[src/rtl/settings_loader_pkg.sv]
// settings_loader_pkg: control-BRAM map, settings structs and group helpers
package settings_loader_pkg;
    localparam int WORD_W       = 16;
    localparam int N_GRP        = 5;
    localparam int SHADOW_DEPTH = 17;
    localparam int IDX_W        = 5;

    localparam int ADDR_CTL_FLAG = 'h000;
    localparam int BASE_MOD      = 'h010;
    localparam int LEN_MOD       = 12;
    localparam int BASE_STM      = 'h020;
    localparam int LEN_STM       = 17;
    localparam int BASE_SILENCER = 'h040;
    localparam int LEN_SILENCER  = 5;
    localparam int BASE_SYNC     = 'h050;
    localparam int LEN_SYNC      = 6;
    localparam int BASE_DEBUG    = 'h060;
    localparam int LEN_DEBUG     = 16;

    localparam int MOD_REQ_RD_SEGMENT   = 0;
    localparam int MOD_CYCLE            = 1;
    localparam int MOD_FREQ_DIV         = 3;
    localparam int MOD_REP              = 5;
    localparam int MOD_TRANSITION_MODE  = 7;
    localparam int MOD_TRANSITION_VALUE = 8;

    localparam int STM_REQ_RD_SEGMENT   = 0;
    localparam int STM_CYCLE            = 1;
    localparam int STM_FREQ_DIV         = 3;
    localparam int STM_REP              = 5;
    localparam int STM_SOUND_SPEED      = 7;
    localparam int STM_MODE             = 9;
    localparam int STM_NUM_FOCI         = 11;
    localparam int STM_TRANSITION_MODE  = 12;
    localparam int STM_TRANSITION_VALUE = 13;

    localparam int SIL_FLAG                       = 0;
    localparam int SIL_UPDATE_RATE_INTENSITY      = 1;
    localparam int SIL_UPDATE_RATE_PHASE          = 2;
    localparam int SIL_COMPLETION_STEPS_INTENSITY = 3;
    localparam int SIL_COMPLETION_STEPS_PHASE     = 4;

    localparam int SYNC_UFREQ_MULT     = 0;
    localparam int SYNC_BASE_CNT       = 1;
    localparam int SYNC_ECAT_SYNC_TIME = 2;

    localparam int DBG_VALUE = 0;

    localparam int MOD_CYCLE_W       = 15;
    localparam int STM_CYCLE_W       = 13;
    localparam int UFREQ_MULT_W      = 9;
    localparam int BASE_CNT_W        = 13;
    localparam int TRANSITION_MODE_W = 8;
    localparam int NUM_FOCI_W        = 8;
    localparam int SIL_FLAG_W        = 8;

    typedef logic [IDX_W-1:0] idx_t;
    typedef logic [SHADOW_DEPTH-1:0][WORD_W-1:0] shadow_t;
    typedef enum logic [2:0] {GRP_MOD, GRP_STM, GRP_SILENCER, GRP_SYNC, GRP_DEBUG} grp_e;
    typedef enum logic [1:0] {POLL, LOAD, COMMIT} state_e;

    typedef struct packed {
        logic                                UPDATE;
        logic                                REQ_RD_SEGMENT;
        logic [1:0][MOD_CYCLE_W-1:0]         CYCLE;
        logic [1:0][WORD_W-1:0]              FREQ_DIV;
        logic [1:0][WORD_W-1:0]              REP;
        logic [TRANSITION_MODE_W-1:0]        TRANSITION_MODE;
        logic [63:0]                         TRANSITION_VALUE;
    } mod_settings_t;

    typedef struct packed {
        logic                                UPDATE;
        logic                                REQ_RD_SEGMENT;
        logic [1:0][STM_CYCLE_W-1:0]         CYCLE;
        logic [1:0][WORD_W-1:0]              FREQ_DIV;
        logic [1:0][WORD_W-1:0]              REP;
        logic [1:0][WORD_W-1:0]              SOUND_SPEED;
        logic [1:0]                          MODE;
        logic [NUM_FOCI_W-1:0]               NUM_FOCI;
        logic [TRANSITION_MODE_W-1:0]        TRANSITION_MODE;
        logic [63:0]                         TRANSITION_VALUE;
    } stm_settings_t;

    typedef struct packed {
        logic                  UPDATE;
        logic [SIL_FLAG_W-1:0] FLAG;
        logic [WORD_W-1:0]     UPDATE_RATE_INTENSITY;
        logic [WORD_W-1:0]     UPDATE_RATE_PHASE;
        logic [WORD_W-1:0]     COMPLETION_STEPS_INTENSITY;
        logic [WORD_W-1:0]     COMPLETION_STEPS_PHASE;
    } silencer_settings_t;

    typedef struct packed {
        logic                    UPDATE;
        logic [UFREQ_MULT_W-1:0] UFREQ_MULT;
        logic [BASE_CNT_W-1:0]   BASE_CNT;
        logic [63:0]             ECAT_SYNC_TIME;
    } sync_settings_t;

    typedef struct packed {
        logic             UPDATE;
        logic [3:0][63:0] VALUE;
    } debug_settings_t;

    function automatic int grp_base(input grp_e g);
        return g == GRP_MOD ? BASE_MOD : g == GRP_STM ? BASE_STM :
               g == GRP_SILENCER ? BASE_SILENCER : g == GRP_SYNC ? BASE_SYNC : BASE_DEBUG;
    endfunction

    function automatic int grp_len(input grp_e g);
        return g == GRP_MOD ? LEN_MOD : g == GRP_STM ? LEN_STM :
               g == GRP_SILENCER ? LEN_SILENCER : g == GRP_SYNC ? LEN_SYNC : LEN_DEBUG;
    endfunction

    function automatic grp_e lowest_pending(input logic [N_GRP-1:0] p);
        lowest_pending = GRP_MOD;
        for (int k = N_GRP - 1; k >= 0; k--)
            if (p[k]) lowest_pending = grp_e'(3'(k));
    endfunction

    function automatic bit map_fits(input int aw);
        return BASE_MOD + LEN_MOD <= 2**aw && BASE_STM + LEN_STM <= 2**aw &&
               BASE_SILENCER + LEN_SILENCER <= 2**aw && BASE_SYNC + LEN_SYNC <= 2**aw &&
               BASE_DEBUG + LEN_DEBUG <= 2**aw;
    endfunction
endpackage

[src/rtl/settings_loader_if.sv]
// settings_loader_if: control-BRAM read port between loader and BRAM
interface settings_loader_if
    import settings_loader_pkg::*;
#(
    parameter int ADDR_WIDTH = 9
);
    logic [ADDR_WIDTH-1:0] BRAM_ADDR;
    logic [WORD_W-1:0]     BRAM_DOUT;
    modport master (output BRAM_ADDR, input BRAM_DOUT);
    modport slave (input BRAM_ADDR, output BRAM_DOUT);
endinterface

[src/rtl/settings_loader_bram_rd_pipe.sv]
// bram_rd_pipe: tags each BRAM read with its word index until its data returns
module bram_rd_pipe
    import settings_loader_pkg::*;
#(
    parameter int LATENCY = 2
) (
    input  logic CLK,
    input  logic RST,
    input  logic in_valid,
    input  idx_t in_idx,
    output logic out_valid,
    output idx_t out_idx
);
    logic [LATENCY-1:0]            v;
    logic [LATENCY:0]              v_in;
    logic [LATENCY-1:0][IDX_W-1:0] ix;
    logic [LATENCY:0][IDX_W-1:0]   ix_in;

    assign v_in      = {v, in_valid};
    assign ix_in     = {ix, in_idx};
    assign out_valid = v[LATENCY-1];
    assign out_idx   = ix[LATENCY-1];

    // shift valid/index one stage per cycle; reset drops in-flight reads
    always_ff @(posedge CLK) begin
        v  <= RST ? '0 : v_in[LATENCY-1:0];
        ix <= ix_in[LATENCY-1:0];
    end
endmodule

[src/rtl/settings_loader.sv]
// settings_loader: polls control-BRAM toggle flags and loads one settings group per request
module settings_loader
    import settings_loader_pkg::*;
#(
    parameter int BRAM_LATENCY = 2,
    parameter int ADDR_WIDTH   = 9
) (
    input  logic               CLK,
    input  logic               RST,
    settings_loader_if.master  bram,
    output mod_settings_t      MOD_SETTINGS,
    output stm_settings_t      STM_SETTINGS,
    output silencer_settings_t SILENCER_SETTINGS,
    output sync_settings_t     SYNC_SETTINGS,
    output debug_settings_t    DEBUG_SETTINGS,
    output logic               BUSY
);
    state_e             state;
    grp_e               grp;
    logic [N_GRP-1:0]   seen, pend;
    idx_t               cnt, pidx;
    logic               pv, issue, cap_last;
    shadow_t            sh, sh_n;
    mod_settings_t      mod_n;
    stm_settings_t      stm_n;
    silencer_settings_t sil_n;
    sync_settings_t     sync_n;
    debug_settings_t    dbg_n;

    assign pend     = bram.BRAM_DOUT[N_GRP-1:0] ^ seen;
    assign issue    = (state == LOAD) && (cnt < idx_t'(grp_len(grp)));
    assign cap_last = pv && (pidx == idx_t'(grp_len(grp) - 1));

    bram_rd_pipe #(.LATENCY(BRAM_LATENCY)) u_pipe (
        .CLK       (CLK),
        .RST       (RST),
        .in_valid  (issue),
        .in_idx    (cnt),
        .out_valid (pv),
        .out_idx   (pidx)
    );

    // address map and latency must stay inside the BRAM
    always_ff @(posedge CLK) assert (map_fits(ADDR_WIDTH) && BRAM_LATENCY >= 1 && BRAM_LATENCY <= 4);

    // shadow with the returning word merged, unpacked into every group's struct
    always_comb begin
        sh_n = sh;
        if (pv) sh_n[pidx] = bram.BRAM_DOUT;
        mod_n  = '0;
        stm_n  = '0;
        sil_n  = '0;
        sync_n = '0;
        dbg_n  = '0;
        mod_n.UPDATE           = 1'b1;
        mod_n.REQ_RD_SEGMENT   = sh_n[MOD_REQ_RD_SEGMENT][0];
        mod_n.TRANSITION_MODE  = sh_n[MOD_TRANSITION_MODE][TRANSITION_MODE_W-1:0];
        mod_n.TRANSITION_VALUE = sh_n[MOD_TRANSITION_VALUE +: 4];
        stm_n.UPDATE           = 1'b1;
        stm_n.REQ_RD_SEGMENT   = sh_n[STM_REQ_RD_SEGMENT][0];
        stm_n.NUM_FOCI         = sh_n[STM_NUM_FOCI][NUM_FOCI_W-1:0];
        stm_n.TRANSITION_MODE  = sh_n[STM_TRANSITION_MODE][TRANSITION_MODE_W-1:0];
        stm_n.TRANSITION_VALUE = sh_n[STM_TRANSITION_VALUE +: 4];
        for (int k = 0; k < 2; k++) begin
            mod_n.CYCLE[k]       = sh_n[MOD_CYCLE + k][MOD_CYCLE_W-1:0];
            mod_n.FREQ_DIV[k]    = sh_n[MOD_FREQ_DIV + k];
            mod_n.REP[k]         = sh_n[MOD_REP + k];
            stm_n.CYCLE[k]       = sh_n[STM_CYCLE + k][STM_CYCLE_W-1:0];
            stm_n.FREQ_DIV[k]    = sh_n[STM_FREQ_DIV + k];
            stm_n.REP[k]         = sh_n[STM_REP + k];
            stm_n.SOUND_SPEED[k] = sh_n[STM_SOUND_SPEED + k];
            stm_n.MODE[k]        = sh_n[STM_MODE + k][0];
        end
        sil_n.UPDATE                     = 1'b1;
        sil_n.FLAG                       = sh_n[SIL_FLAG][SIL_FLAG_W-1:0];
        sil_n.UPDATE_RATE_INTENSITY      = sh_n[SIL_UPDATE_RATE_INTENSITY];
        sil_n.UPDATE_RATE_PHASE          = sh_n[SIL_UPDATE_RATE_PHASE];
        sil_n.COMPLETION_STEPS_INTENSITY = sh_n[SIL_COMPLETION_STEPS_INTENSITY];
        sil_n.COMPLETION_STEPS_PHASE     = sh_n[SIL_COMPLETION_STEPS_PHASE];
        sync_n.UPDATE         = 1'b1;
        sync_n.UFREQ_MULT     = sh_n[SYNC_UFREQ_MULT][UFREQ_MULT_W-1:0];
        sync_n.BASE_CNT       = sh_n[SYNC_BASE_CNT][BASE_CNT_W-1:0];
        sync_n.ECAT_SYNC_TIME = sh_n[SYNC_ECAT_SYNC_TIME +: 4];
        dbg_n.UPDATE = 1'b1;
        for (int k = 0; k < 4; k++)
            dbg_n.VALUE[k] = sh_n[DBG_VALUE + 4 * k +: 4];
    end

    // poll/load/commit sequencer; outputs are committed on the last capture so they are valid during COMMIT
    always_ff @(posedge CLK) begin
        if (RST) begin
            state             <= POLL;
            grp               <= GRP_MOD;
            seen              <= '0;
            cnt               <= '0;
            BUSY              <= 1'b0;
            bram.BRAM_ADDR    <= '0;
            sh                <= '0;
            MOD_SETTINGS      <= '0;
            STM_SETTINGS      <= '0;
            SILENCER_SETTINGS <= '0;
            SYNC_SETTINGS     <= '0;
            DEBUG_SETTINGS    <= '0;
        end else begin
            sh                       <= sh_n;
            MOD_SETTINGS.UPDATE      <= 1'b0;
            STM_SETTINGS.UPDATE      <= 1'b0;
            SILENCER_SETTINGS.UPDATE <= 1'b0;
            SYNC_SETTINGS.UPDATE     <= 1'b0;
            DEBUG_SETTINGS.UPDATE    <= 1'b0;
            case (state)
                POLL: begin
                    if (cnt != idx_t'(BRAM_LATENCY)) begin
                        cnt <= cnt + idx_t'(1);
                    end else if (|pend) begin
                        grp            <= lowest_pending(pend);
                        bram.BRAM_ADDR <= ADDR_WIDTH'(grp_base(lowest_pending(pend)));
                        cnt            <= '0;
                        BUSY           <= 1'b1;
                        state          <= LOAD;
                    end
                end
                LOAD: begin
                    if (issue) begin
                        cnt            <= cnt + idx_t'(1);
                        bram.BRAM_ADDR <= bram.BRAM_ADDR + ADDR_WIDTH'(1);
                    end
                    if (cap_last) begin
                        state <= COMMIT;
                        if (grp == GRP_MOD) MOD_SETTINGS <= mod_n;
                        if (grp == GRP_STM) STM_SETTINGS <= stm_n;
                        if (grp == GRP_SILENCER) SILENCER_SETTINGS <= sil_n;
                        if (grp == GRP_SYNC) SYNC_SETTINGS <= sync_n;
                        if (grp == GRP_DEBUG) DEBUG_SETTINGS <= dbg_n;
                    end
                end
                COMMIT: begin
                    seen[grp]      <= ~seen[grp];
                    BUSY           <= 1'b0;
                    cnt            <= '0;
                    bram.BRAM_ADDR <= ADDR_WIDTH'(ADDR_CTL_FLAG);
                    state          <= POLL;
                end
                default: state <= POLL;
            endcase
        end
    end
endmodule
[src/flat_wrapper.sv]
// flat-port wrapper written by rule: the top's interface ports become plain ports
module settings_loader_flat import settings_loader_pkg::*;
#(
    parameter int BRAM_LATENCY = 2,
    parameter int ADDR_WIDTH   = 9
)
  (CLK, RST, MOD_SETTINGS, STM_SETTINGS, SILENCER_SETTINGS, SYNC_SETTINGS, DEBUG_SETTINGS, BUSY, bram_BRAM_ADDR, bram_BRAM_DOUT);
  settings_loader_if #(.ADDR_WIDTH(ADDR_WIDTH)) bram_i ();
  input  logic CLK;
  input  logic RST;
  output mod_settings_t MOD_SETTINGS;
  output stm_settings_t STM_SETTINGS;
  output silencer_settings_t SILENCER_SETTINGS;
  output sync_settings_t SYNC_SETTINGS;
  output debug_settings_t DEBUG_SETTINGS;
  output logic BUSY;
  output wire logic [$bits(bram_i.BRAM_ADDR)-1:0] bram_BRAM_ADDR;
  input wire logic [$bits(bram_i.BRAM_DOUT)-1:0] bram_BRAM_DOUT;
  assign bram_BRAM_ADDR = bram_i.BRAM_ADDR;
  assign bram_i.BRAM_DOUT = bram_BRAM_DOUT;
  settings_loader #(.BRAM_LATENCY(BRAM_LATENCY), .ADDR_WIDTH(ADDR_WIDTH)) u_core (.CLK(CLK), .RST(RST), .bram(bram_i), .MOD_SETTINGS(MOD_SETTINGS), .STM_SETTINGS(STM_SETTINGS), .SILENCER_SETTINGS(SILENCER_SETTINGS), .SYNC_SETTINGS(SYNC_SETTINGS), .DEBUG_SETTINGS(DEBUG_SETTINGS), .BUSY(BUSY));
endmodule
[config.mk]
export PLATFORM = asap7
export DESIGN_NAME = settings_loader_flat
export DESIGN_NICKNAME = d
export VERILOG_FILES = /design/src/rtl/settings_loader_pkg.sv /design/src/rtl/settings_loader_if.sv /design/src/rtl/settings_loader_bram_rd_pipe.sv /design/src/rtl/settings_loader.sv /design/src/flat_wrapper.sv
export SDC_FILE = /design/constraint.sdc
export NUM_CORES = 2
export LEC_CHECK = 0
export BUFFER_PORTS_ARGS = -buffer_cell BUFx2_ASAP7_75t_R
export CAP_MARGIN = 20
export CORE_ASPECT_RATIO = 1.4
export CORE_MARGIN = 2
export CORE_UTILIZATION = 35
export CORNER = BC
export DETAILED_ROUTE_END_ITERATION = 8
export PLACE_DENSITY_LB_ADDON = 0.12
export SYNTH_ARGS = -nofsm -noshare
export SYNTH_HDL_FRONTEND = slang
export SYNTH_SLANG_ARGS = --single-unit
[constraint.sdc]
# times in ps, capacitances in fF
create_clock -name CLK -period 524 [get_ports CLK]
set_input_delay 52.4 -clock CLK [delete_from_list [all_inputs] [get_ports CLK]]
set_output_delay 52.4 -clock CLK [all_outputs]
set_load 2 [all_outputs]
==> run summary <==
final net count -> 5569
Clk Latency, worst-skew pair -> 79 ps
maximum vdd drop -> 4.191 mV
RSZ-0062 raised after global routing -> false
drt pass-1 iters -> 4
vias in the first global route -> 45215
GPL Wtd Cong -> 0.5756
total track usage -> 10.96%
#FFs+latches synth -> 1100
final design utilization -> 38.55%
area grow syn2layout -> 9.449%
vias -> 51936
most frequent cells in the layout -> 1100 x DFFHQNx1, 839 x INVx1, 825 x BUFx2, 649 x AOI211x1, 643 x OA31x2
Tightest Pin Transition -> 319.2 ps
P per Cell Area -> 8412 nW/um^2
Req. time, crit path -> 592 ps
CP top delay family -> compound AO/OA/AOI/OAI gates
Die Y-Extent -> 60.17 microns
Post-CTS Resized -> 0
CP max stage delay -> 65 ps
number of vias per cell -> 8.496
DRC violations left -> 0
Leak Pwr -> 500.1 nW
Syn Inst Count -> 5149
die area -> 2655 sq um
Fin Clk Skew -> 9.099 ps
max-slew violation count -> 0
post-CTS setup buffers -> 0
area of the mapped netlist -> 788.8 sq um
IO Pins -> 819
worst hold margin -> 19.51 ps
Arr. time, crit path -> 460 ps
Mapped Nets -> 5167
Crit-path slowest cell -> AO211x2
final hold viol count -> 0
most common cell after layout, fill and taps aside -> DFFHQNx1
Tot Pwr -> 7.262 mW
IO buf count -> 818
Core Region -> 2239 sq um
Num Clock Sinks -> 1100
gr ovfl total -> 0
relative slew slack -> 0.2564%
layout cell share with drive strength beyond 1 -> 37.27%
critical-path cell list -> NAND2x1 -> AOI211x1 -> AOI21x1 -> AO211x2 -> BUFx24 -> OA31x2 -> AOI211x1
Max Freq -> 2.550 GHz
Hold Path Class -> input pin to register
DRT antenna net count -> 0
htree depth -> 2
Seq/Total Area, Yosys -> 40.67%
Mean Syn Cell Area -> 0.1532 sq um
Period minus WS final -> 392.2 ps
row count -> 207
Post-CTS Hold Buffers -> 0
CTS Buf Count -> 57
WL final -> 25.44 mm
DP Wirelength -> 17.17 mm
top_reg_cell synth -> DFFHQNx1
Cell variety after synth -> 39
CTS clk-pin slew, worst paths -> 15 ps
yosys warns -> 1
CTS max path bufs -> 3
Routed wire per std cell -> 4.162 microns
Diodes inserted -> 0
Setup TNS -> 0 ps
die width -> 44.12 microns
Final setup viols -> 0
CP dominant cell by count -> AOI211x1
Buf/Inv on CP -> 1
1st-iter DRT viols -> 891
Synth async-reset ratio -> 0%
Startpoint Class -> register
status -> finished, final reports clean
critical path class -> register to register
largest net degree at the start of global routing -> 103
area post-placement -> 829.4 sq um
Tcrit/Tclk final -> 74.84%
worst-path maximum fanout -> 67
CTS tree -> done
final instance area -> 863.3 sq um
Root Driver -> BUFx16f
Worst setup EP type -> register
starting density of the core -> 35.22%
first-pass GRT wire length -> 34.87 mm
max_cap viols -> 0
power breakdown:
| part | internal, mW | switching (mW) | total [mW] |
|---|---|---|---|
| Clock | 1.75 | 1.22 | 2.97 |
| Sequential | 3.20 | 0.0348 | 3.23 |
| Combinational | 0.174 | 0.885 | 1.06 |
| Total | 5.12 | 2.14 | 7.26 |
flip-flops by register name (all words and copies together) (netlist names), 3 cells and up:
| register | flops |
|---|---|
| u_core.sh | 272 |
| u_core.DEBUG_SETTINGS | 257 |
| u_core.STM_SETTINGS | 206 |
| u_core.MOD_SETTINGS | 168 |
| u_core.SYNC_SETTINGS | 87 |
| u_core.SILENCER_SETTINGS | 73 |
| u_core.bram.BRAM_ADDR | 9 |
| u_core.cnt | 5 |
| u_core.seen | 5 |
| u_core.u_pipe.ix | 5 |
| u_core.u_pipe.out_idx | 5 |
| u_core.grp | 3 |
kinds of logic after synthesis:
family,share of synthesized area (%)
buf+inv,11.03
xor+xnor,0.1220
simple gates,9.414
flops,40.67
compound gates,38.73
fa+ha+maj,0.03327
per-stage QoR:
stage / setup slack, ps / cells
after global placement: 177.1 / 6005
after global routing: 122.7 / 6113
after detailed placement: 177.1 / 6006
after floorplan: 287.9 / 5149
final: 131.8 / 6113
after CTS: 173.1 / 6109
area by class of cell:
class	count	area, sq um
fillers	10544	1376
multi-input cells	2594	381.5
flip-flops and latches	1100	320.8
repair buffers	956	76.47
inverters	842	36.89
clock buffers	87	30.27
well taps	518	15.10
clock inverters	16	2.333
worst reg2reg max path, delay by kind of cell, from the launching register on:
family / cells / stage delay, ps
flops: 1 / 64
simple gates: 1 / 31
buf+inv: 1 / 65
compound gates: 5 / 220
final timing paths:
| check | startpoint | to | slack, ps | cells after the start |
|---|---|---|---|---|
| setup reg to reg | u_core.grp[1] | u_core.DEBUG_SETTINGS[169] | 132 | 7 |
| setup / recovery | u_core.grp[1] | u_core.DEBUG_SETTINGS[169] | 132 | 7 |
| hold reg to reg | u_core.u_pipe.ix[1] | u_core.u_pipe.out_idx[1] | 28 | 1 |
| hold / removal | RST | u_core.DEBUG_SETTINGS[122] | 20 | 2 |
cells in the mapped netlist (45+ instances only):
master / instances / area (sq um)
BUFx6f: 45 / 6.561
AND2x2: 54 / 4.724
DFFHQNx1: 1100 / 320.8
OR4x1: 152 / 15.51
INVx1: 840 / 36.74
BUFx3: 106 / 9.273
BUFx2: 454 / 33.10
OA211x2: 150 / 17.50
NOR2x1: 355 / 31.06
AO21x1: 123 / 10.76
OA31x2: 643 / 140.6
AOI211x1: 649 / 113.5
NAND2x1: 187 / 16.36
OA21x2: 147 / 15.00
layer usage:
metal  vias up  routed length [microns]  global-route usage (%)
M2       30341                    10550                   26.03
M7           -                        0                       0
M4         435                     2262                   3.761
M5           0                      653                   1.733
M3        2678                    11970                   21.77
M6           0                        0                       0
M1       18482                        -                       -
No activity file was read; power rests on OpenSTA's default activity.
